File: src/rtl/iiitb_lifo_param.sv
// ============================================================================
// Module      : iiitb_lifo_param
// Description : Parametrised synchronous LIFO stack with replace-top, peek,
//               occupancy count and sticky overflow/underflow flags.
// Revision    : 1.0 - initial release
// ============================================================================
`default_nettype none

module iiitb_lifo_param #(
  parameter  int DATA_W = 4,
  parameter  int DEPTH  = 4,
  localparam int CNT_W  = $clog2(DEPTH + 1)
) (
  input  logic              Clk,
  input  logic              Rst,
  input  logic              EN,
  input  logic              push,
  input  logic              pop,
  input  logic              clr_err,
  input  logic [DATA_W-1:0] dataIn,
  output logic [DATA_W-1:0] dataOut,
  output logic              rd_valid,
  output logic [DATA_W-1:0] top,
  output logic [CNT_W-1:0]  count,
  output logic              EMPTY,
  output logic              FULL,
  output logic              OVF,
  output logic              UNF
);

  localparam int PTR_W = $clog2(DEPTH);
  localparam logic [CNT_W-1:0] c_DEPTH = CNT_W'(DEPTH);

  logic [DATA_W-1:0] r_mem [DEPTH];
  logic [CNT_W-1:0]  r_count;
  logic              r_empty;
  logic              r_full;
  logic [DATA_W-1:0] r_dout;
  logic              r_rd_valid;
  logic              r_ovf;
  logic              r_unf;

  logic [PTR_W-1:0]  w_top_idx;
  logic [PTR_W-1:0]  w_wr_idx;
  logic [DATA_W-1:0] w_top_data;
  logic              w_push_only;
  logic              w_pop_only;
  logic              w_both;
  logic              w_mem_we;
  logic [CNT_W-1:0]  w_count_nxt;
  logic [DATA_W-1:0] w_dout_nxt;
  logic              w_rd_valid_nxt;
  logic              w_ovf_err;
  logic              w_unf_err;

  // Index values are only meaningful when the guards below make them in range.
  assign w_top_idx   = PTR_W'(r_count - CNT_W'(1));
  assign w_top_data  = r_mem[w_top_idx];
  assign w_push_only = push & ~pop;
  assign w_pop_only  = pop & ~push;
  assign w_both      = push & pop;
  assign w_ovf_err   = w_push_only & r_full;
  assign w_unf_err   = w_pop_only & r_empty;

  always_comb begin
    w_count_nxt    = r_count;
    w_dout_nxt     = r_dout;
    w_rd_valid_nxt = 1'b0;
    w_mem_we       = 1'b0;
    w_wr_idx       = PTR_W'(r_count);
    if (w_push_only && !r_full) begin
      w_mem_we    = 1'b1;
      w_count_nxt = r_count + CNT_W'(1);
    end else if (w_pop_only && !r_empty) begin
      w_dout_nxt     = w_top_data;
      w_rd_valid_nxt = 1'b1;
      w_count_nxt    = r_count - CNT_W'(1);
    end else if (w_both) begin
      w_rd_valid_nxt = 1'b1;
      if (r_empty) begin
        w_dout_nxt = dataIn;
      end else begin
        w_dout_nxt = w_top_data;
        w_mem_we   = 1'b1;
        w_wr_idx   = w_top_idx;
      end
    end
  end

  always_ff @(posedge Clk) begin
    if (Rst) begin
      r_count    <= '0;
      r_empty    <= 1'b1;
      r_full     <= 1'b0;
      r_dout     <= '0;
      r_rd_valid <= 1'b0;
      r_ovf      <= 1'b0;
      r_unf      <= 1'b0;
    end else if (!EN) begin
      r_rd_valid <= 1'b0;
    end else begin
      r_count    <= w_count_nxt;
      r_empty    <= (w_count_nxt == '0);
      r_full     <= (w_count_nxt == c_DEPTH);
      r_dout     <= w_dout_nxt;
      r_rd_valid <= w_rd_valid_nxt;
      // A fresh error outranks a simultaneous clear.
      r_ovf      <= w_ovf_err | (r_ovf & ~clr_err);
      r_unf      <= w_unf_err | (r_unf & ~clr_err);
    end
  end

  // Storage is left unreset; the top output is masked while empty.
  always_ff @(posedge Clk) begin
    if (!Rst && EN && w_mem_we) begin
      r_mem[w_wr_idx] <= dataIn;
    end
  end

  assign dataOut  = r_dout;
  assign rd_valid = r_rd_valid;
  assign top      = r_empty ? '0 : w_top_data;
  assign count    = r_count;
  assign EMPTY    = r_empty;
  assign FULL     = r_full;
  assign OVF      = r_ovf;
  assign UNF      = r_unf;

endmodule

`default_nettype wire
File: config.mk
export PLATFORM = ihp-sg13g2
export DESIGN_NAME = iiitb_lifo_param
export DESIGN_NICKNAME = d
export VERILOG_FILES = /design/src/rtl/iiitb_lifo_param.sv
export SDC_FILE = /design/constraint.sdc
export NUM_CORES = 1
export LEC_CHECK = 0
export ABC_CLOCK_PERIOD_IN_PS = 1200
export BUFFER_PORTS_ARGS = -buffer_cell sg13g2_buf_2
export CAP_MARGIN = 20
export CORE_ASPECT_RATIO = 1.5
export CORE_MARGIN = 20
export CORE_UTILIZATION = 34
export DETAILED_ROUTE_END_ITERATION = 10
export PLACE_DENSITY_LB_ADDON = 0.05
export SLEW_MARGIN = 20
export SYNTH_ARGS = -nofsm -noshare
export SYNTH_HDL_FRONTEND = slang
export SYNTH_SLANG_ARGS = --single-unit
File: constraint.sdc
create_clock -name Clk -period 1.2 [get_ports Clk]
set_input_delay 0 -clock Clk [delete_from_list [all_inputs] [get_ports Clk]]
set_output_delay 0 -clock Clk [all_outputs]
set_load 0.05 [all_outputs]
==> flow_summary.ini, run 1 <==
[detailed_routing]
route.metal3.wl_mm = 2.02
wl_per_cell_um = 24.1
drt_iter0_drc = 64
drc_errors = 0
wl_metal2_mm = 2.68
num_vias = 1044
drt-pass1-iter-count = 4
wirelength_mm = 4.72
antenna_left = 0
vias_per_cell = 5.33
wl_metal4_um = 21

[synthesis]
yosys_warnings = 1
synth_cell_type_count = 29
syn_area_per_cell_um2 = 20.2
synth_comb_area_leader = multiplexers
seq_area_frac_synth_pct = 51.9
synthSimpleGateAreaFrac_pct = 14.4
syn_area_um2 = 2650
synthFlopType = dfrbpq_1
ys_ff_latch = 28
syn-instance-count = 131
synth_xor_area_share_pct = 2.74
synth_mux_area_share_pct = 18.1
synth_compound_area_share_pct = 7.20

[die]
die_y_um = 148
start_util_pct = 36.2
tap_cells = 0
io_pins = 26
coreArea_um2 = 7300
core.rowCount = 27
die_area_um2 = 16600
die_w_um = 112

[cells_and_area]
final_common_cell = tiehi
multiInputGateArea_um2 = 1130
final_cells = 196
n_fill_cell = 469
fin_nets = 205
drive_gt1_share_pct = 21.4
syn_to_final_growth_pct = 21.7
layout.area.seq_um2 = 1370
insertedDiodeCount = 0
final_cell_mix = 28 x tiehi, 27 x dfrbpq_1, 26 x buf_2

[setup_path]
path_class = flip-flop to primary output
required_ns = 1.20
ff2ff_setup_slack_ns = 0.11
crit_path_end_kind = primary output
arrival_ns = 1.11
worstSetupStartpointType = flip-flop
critical_path_peak_fanout = 8

[clocking]
cts_tree = done
ctsHoldBuffers = 1
clk_pin_slew_ns = 0.05
insertion_delay_ns = 0.20
clock_sinks = 28
clockBufferDepth = 2
numCtsBuffers = 5
cts_resized = 0
cts_root_buf = buf_4
h-tree-depth = 2
post-cts-setup-buffer-count = 0

[sta]
fin_ws_ns = 0.0920
min_period_ns = 1.11
hold_slack_ns = 0.0271
maxSlewHeadroom_pct = 88.3
fmax_mhz = 903
final_max_slew_viol_count = 0
finClkSkew_ns = 0.00443
rsz0062_at_grt = false
finalHoldViolations = 0
worst_pin_slew_ns = 0.293
finalSetupViolations = 0
drv_fanout = 0
timing.final.crit_share_pct = 92.3

[placement]
io_buffer_count = 25
dpl.hpwl_mm = 3.66
place_ws_ns = 0.133
dp_cells = 187
globalplace.congestion = 0.480

[power_and_ir_drop]
power_density_nw_per_um2 = 670
peakVddDrop_mv = 4.15
seqPwrFrac_pct = 68.1
share_comb_of_total_power_pct = 13.7
clkPwrFrac_pct = 18.2
p_leak_nw = 265
switchingPower_uw = 398
switching_share_pct = 18.5
p_int_mw = 1.76

[grt]
grt_pass1_vias = 1151
grt_usage_pct = 4.09
overflow = 0
grt_pass1_wl_mm = 7.26
antenna_found_initial = 0
grt_start_max_net_pins = 9

[flow_run]
max_cap_viol_count = 0

[min_path]
hp-class = primary input to flip-flop

[run_status]
status = finished clean
[registers in the layout (all words and copies together) (netlist names)]
register / cells
rd_valid: 1
dataOut: 4
UNF: 1
OVF: 1
FULL: 1
r_mem: 16
EMPTY: 1
count: 3
[worst max-delay path: stages, from the launching register on]
cell and delay [ns]:
dfrbpq_1 0.31, buf_8 0.15, mux4_1 0.22, nor2b_1 0.08
buf_2 0.14
[Yosys cell counts (all sizes together) (2+ instances only)]
| master | count | share of area (%) |
|---|---|---|
| dfrbpq | 28 | 52 |
| mux2 | 18 | 12 |
| inv | 11 | 2.3 |
| a21oi | 8 | 2.7 |
| nor2 | 8 | 2.3 |
| nor2b | 8 | 2.7 |
| buf | 6 | 3.2 |
| nand2 | 6 | 1.6 |
| a221oi | 4 | 2.2 |
| mux4 | 4 | 5.8 |
| nand2b | 4 | 1.8 |
| nand3 | 4 | 1.4 |
| o21ai | 4 | 1.4 |
| nand3b | 3 | 1.4 |
| xor2 | 3 | 1.6 |
| and2 | 2 | 0.69 |
| xnor2 | 2 | 1.1 |
[per-layer routing]
metal	global-route usage (%)	vias to the layer above	share of wire (%)
Metal1	-	583	-
Metal2	10.5	457	57
Metal3	6.40	4	43
Metal4	0	0	0.44
Metal5	0	-	0
[kinds of logic (layout without fill, tap and decap cells)]
group,Yosys count,in the layout
AOI/OAI and AO/OA,18,18
buffers and inverters,17,55
xor gates and xnor gates,5,5
other,1,28
muxes,22,22
DFF,28,28
and+or+nand+nor,40,40
[layout make-up]
cell class	instances	share of cell area, %
sequential	28	42.7
timing repair buffer	36	11.1
clock buffer	8	2.93
multi-input combinational	85	35.1
inverter	11	1.86
tie	28	6.31
[power groups by stage]
stage	Sequential [mW]	Combinational [mW]	Clock, mW
2_1_floorplan	1.50	0.198	0
3_3_place_gp	1.49	0.293	0
3_5_place_dp	1.49	0.294	0
4_1_cts	1.47	0.300	0.407
5_1_grt	1.48	0.319	0.432
6_report	1.47	0.295	0.392
[path summary, 6_finish.rpt]
kind | endpoint | startpoint | cells after the start
hold reg to reg | UNF | UNF | 2
setup / recovery | top[0] | count[0] | 4
hold / removal | r_mem[1][0] | dataIn[0] | 2
setup reg to reg | dataOut[0] | EMPTY | 6
[through the flow]
stage	utilization (%)	cell area [um^2]	TNS, ns	total power, mW
2_1_floorplan	-	2850	-0.301	1.70
3_3_place_gp	42.6	3110	0	1.78
3_5_place_dp	42.6	3110	0	1.78
4_1_cts	44.1	3220	0	2.18
5_1_grt	44.1	3220	0	2.23
6_report	44.1	3220	0	2.16
Power figures use the tool's default switching activity.
==> run 2, diff against run 1 <==
Settings changed: CORE_UTILIZATION 34 to 40.
==> flow_summary.ini, run 2 (same netlist as run 1, synthesis figures left out) <==
[run_status]
status = finished clean

[placement]
dpl.hpwl_mm = 3.73
globalplace.congestion = 0.466
io_buffer_count = 25

[detailed_routing]
route.metal3.wl_mm = 1.85
antenna_left = 0
drt_iter0_drc = 51
wirelength_mm = 4.56
wl_metal4_um = 41
wl_per_cell_um = 22.7
drt-pass1-iter-count = 4
drc_errors = 0
wl_metal2_mm = 2.66
vias_per_cell = 5.24
num_vias = 1054

[setup_path]
critPathMaxStageDelay_ns = 0.36
critical_path_peak_fanout = 7
arrival_ns = 1.20
path_class = primary input to flip-flop
required_ns = 1.28
crit_path_end_kind = flip-flop
worstSetupStartpointType = primary input
cp_top_family = buffers and inverters
crit_chain = dlygate4sd3_1, buf_2, nand3b_1, a21o_1, buf_1, nor3_2, buf_4, mux2_1
slowest_stage = dlygate4sd3_1
critPathBufInv = 4

[cells_and_area]
fin_nets = 210
largest_reg_flops = 16
insertedDiodeCount = 0
largest-register = r_mem
drive_gt1_share_pct = 21.4
final_cell_mix = 28 x tiehi, 28 x buf_2, 27 x dfrbpq_1
syn_to_final_growth_pct = 22.6

[die]
io_pins = 26
tap_cells = 0
die_area_um2 = 14900
start_util_pct = 42.3
die_y_um = 140
core.rowCount = 25
coreArea_um2 = 6260
die_w_um = 106

[grt]
overflow = 0
grt_pass1_vias = 1147
grt_start_max_net_pins = 9
grt_usage_pct = 4.53
antenna_found_initial = 0
grt_pass1_wl_mm = 7.19

[power_and_ir_drop]
p_total_mw = 2.14
peakVddDrop_mv = 6.02
power_density_nw_per_um2 = 661
p_leak_nw = 199

[clocking]
numCtsBuffers = 5
cts_resized = 0
clk_pin_slew_ns = 0.05
clock_sinks = 28
cts_tree = done
insertion_delay_ns = 0.19
h-tree-depth = 2
cts_root_buf = buf_4
clockBufferDepth = 2

[sta]
drv_fanout = 0
tns_ns = 0
finClkSkew_ns = 0.00327
min_period_ns = 1.13
finalHoldViolations = 0
fmax_mhz = 889
timing.final.crit_share_pct = 93.8
finalSetupViolations = 0
rsz0062_at_grt = false
worst_pin_slew_ns = 0.266
final_max_slew_viol_count = 0
maxSlewHeadroom_pct = 89.4

[flow_run]
max_cap_viol_count = 0

[min_path]
hp-class = primary input to flip-flop
[run 2: changes by cell type in the layout (fill, tap and decap cells not counted), sizes merged]
cell  previous run  this run
buf             43        48
[run 2: worst paths after layout]
kind             start          end  slack [ns]  depth (start not counted)
min reg2reg        UNF          UNF        0.30                          2
max                Rst  r_mem[0][1]        0.07                          8
min          dataIn[0]  r_mem[1][0]        0.03                          2
max reg2reg       FULL  r_mem[0][1]        0.11                          6
[run 2: worst reg2reg max path, stage by stage (launching register included)]
cell and delay [ns]:
dfrbpq_1 0.22, or2_2 0.15, a21o_1 0.13, buf_1 0.08, nor3_2 0.10, buf_4 0.14, mux2_1 0.17
[run 2: metrics by stage]
stage	setup WS, ns	hold WS, ns	cells	util (%)	instance area (um^2)
after CTS	0.0723	0.0218	200	51.7	3240
final	0.0748	0.0290	201	51.8	3240
after detailed placement	0.127	0.196	191	49.9	3120
after global placement	0.127	0.195	191	49.9	3120
after floorplan	-0.151	0.114	158	-	2850
after global routing	0.0153	0.0176	201	51.8	3240
[run 2: layout make-up]
cell class | instances | area [um^2]
clock buffers | 8 | 94.3
fillers | 378 | 3020
tie cells | 28 | 203
multi-input cells | 85 | 1130
flip-flops and latches | 28 | 1370
inverters | 11 | 59.9
repair buffers | 41 | 381
[run 2: layer usage]
layer   GRT usage, %  part of all wire (%)  up-vias
Metal1             -                     -      589
Metal2          12.0                    58      457
Metal3          6.66                    41        8
Metal4             0                  0.90        0
Metal5             0                     0        -
[run 2: where the power goes]
part | internal (mW) | switching [mW]
clock network | 0.182 | 0.194
registers | 1.42 | 0.0425
logic | 0.156 | 0.146
[run 2: what timing repair did]
action                                  4_1_cts  5_1_grt
hold endpoints to repair                      4        0
hold buffers                                  1        0
endpoints found under the setup margin        0        1
setup buffers                                 0        1
==> run 3, diff against run 2 <==
Settings changed: CELL_PAD_IN_SITES_DETAIL_PLACEMENT set to 1, CELL_PAD_IN_SITES_GLOBAL_PLACEMENT set to 2, CORE_UTILIZATION 40 to 39, CTS_CLUSTER_DIAMETER set to 50.
==> flow_summary.ini, run 3 (same netlist as run 1, synthesis figures left out) <==
[run_status]
status = finished clean

[clocking]
numCtsBuffers = 5
clockBufferDepth = 2
insertion_delay_ns = 0.20
clock_sinks = 28
cts_tree = done
cts_root_buf = buf_4
clk_pin_slew_ns = 0.06
h-tree-depth = 2

[cells_and_area]
utilization_pct = 51.4
final_cell_mix = 28 x tiehi, 27 x buf_2, 24 x dfrbpq_1
final_area_um2 = 3240
insertedDiodeCount = 0
drive_gt1_share_pct = 23.7
largest_reg_flops = 16
largest-register = r_mem
syn_to_final_growth_pct = 22.5
fin_nets = 207
final_common_cell = tiehi

[sta]
hold_slack_ns = 0.0212
worst_pin_slew_ns = 0.167
fin_ws_ns = 0.0628
finalHoldViolations = 0
maxSlewHeadroom_pct = 93.3
fmax_mhz = 879
drv_fanout = 0
rsz0062_at_grt = false
timing.final.crit_share_pct = 94.8
final_max_slew_viol_count = 0
min_period_ns = 1.14
finClkSkew_ns = 0.00525
finalSetupViolations = 0

[detailed_routing]
vias_per_cell = 5.46
drc_errors = 0
num_vias = 1081
drt_iter0_drc = 32
wl_per_cell_um = 26.1
wirelength_mm = 5.16
drt-pass1-iter-count = 4
antenna_left = 0

[die]
start_util_pct = 42.0
tap_cells = 0
coreArea_um2 = 6310
die_area_um2 = 15100
die_w_um = 107
io_pins = 26
core.rowCount = 25
die_y_um = 141

[grt]
use_metal2_pct = 13.4
grt_pass1_vias = 1164
antenna_found_initial = 0
overflow = 0
grt_start_max_net_pins = 9
metal4_usage_pct = 0
busiest_layer = Metal2
use_metal3_pct = 7.15
grt_usage_pct = 4.96
grt_pass1_wl_mm = 7.83

[placement]
place_ws_ns = 0.0734
io_buffer_count = 25
dpl.hpwl_mm = 4.15
globalplace.congestion = 0.473
post_dp_cell_area_um2 = 3100

[flow_run]
max_cap_viol_count = 0

[setup_path]
worstSetupStartpointType = primary input
slowest_stage = dlygate4sd3_1
path_common_cell = nand2b_2
crit_chain = dlygate4sd3_1, buf_2, nand3b_1, a21o_1, nand2b_2, nand2b_2, mux2_1
arrival_ns = 1.22
critPathMaxStageDelay_ns = 0.36
critical_path_peak_fanout = 6
required_ns = 1.28
crit_path_end_kind = flip-flop
path_class = primary input to flip-flop

[power_and_ir_drop]
p_leak_nw = 189
power_density_nw_per_um2 = 670
peakVddDrop_mv = 4.03

[min_path]
hp-class = primary input to flip-flop
-- run 3: stage by stage --
| step | cells | power [mW] | setup TNS (ns) |
|---|---|---|---|
| detailed placement | 188 | 1.79 | 0 |
| CTS | 197 | 2.18 | 0 |
| floorplan | 158 | 1.70 | -0.301 |
| global route | 198 | 2.25 | 0 |
| finish | 198 | 2.17 | 0 |
| global placement | 188 | 1.78 | 0 |
-- run 3: critical path, delay by kind of cell --
family	cells	cell delay, ns
compound gates	1	0.15
buf+inv	2	0.47
mux	1	0.18
simple gates	3	0.42
-- run 3: cell type report --
| class | count | area [um^2] |
|---|---|---|
| fillers | 436 | 3060 |
| flip-flops and latches | 28 | 1380 |
| clock buffers | 8 | 94.3 |
| inverters | 11 | 59.9 |
| tie cells | 28 | 203 |
| multi-input cells | 85 | 1150 |
| repair buffers | 38 | 357 |
-- run 3: timing repair --
item / CTS / global route
hold buffers: 1 / 0
endpoints found under the hold margin: 2 / 0
resized for setup: 0 / 5
setup endpoints to repair: 0 / 9
setup buffers: 0 / 1
-- run 3: final timing paths --
path / to / from / slack [ns] / depth (start not counted)
worst max-delay path: r_mem[3][2] / Rst / 0.06 / 7
worst min-delay path: r_mem[1][3] / dataIn[3] / 0.02 / 2
worst max register to register: r_mem[3][2] / FULL / 0.07 / 5
worst min register to register: OVF / OVF / 0.31 / 2
-- run 3: report_power, final --
group	switching, mW	internal, mW	total, mW
combinational	0.147	0.154	0.301
sequential	0.0499	1.42	1.47
clock	0.213	0.183	0.396
-- run 3: routing by layer --
layer,up-vias,part of all wire [%],wire [um]
Metal1,585,-,-
Metal2,489,61,3140
Metal3,7,39,2000
Metal4,0,0.33,17
Metal5,-,0,0
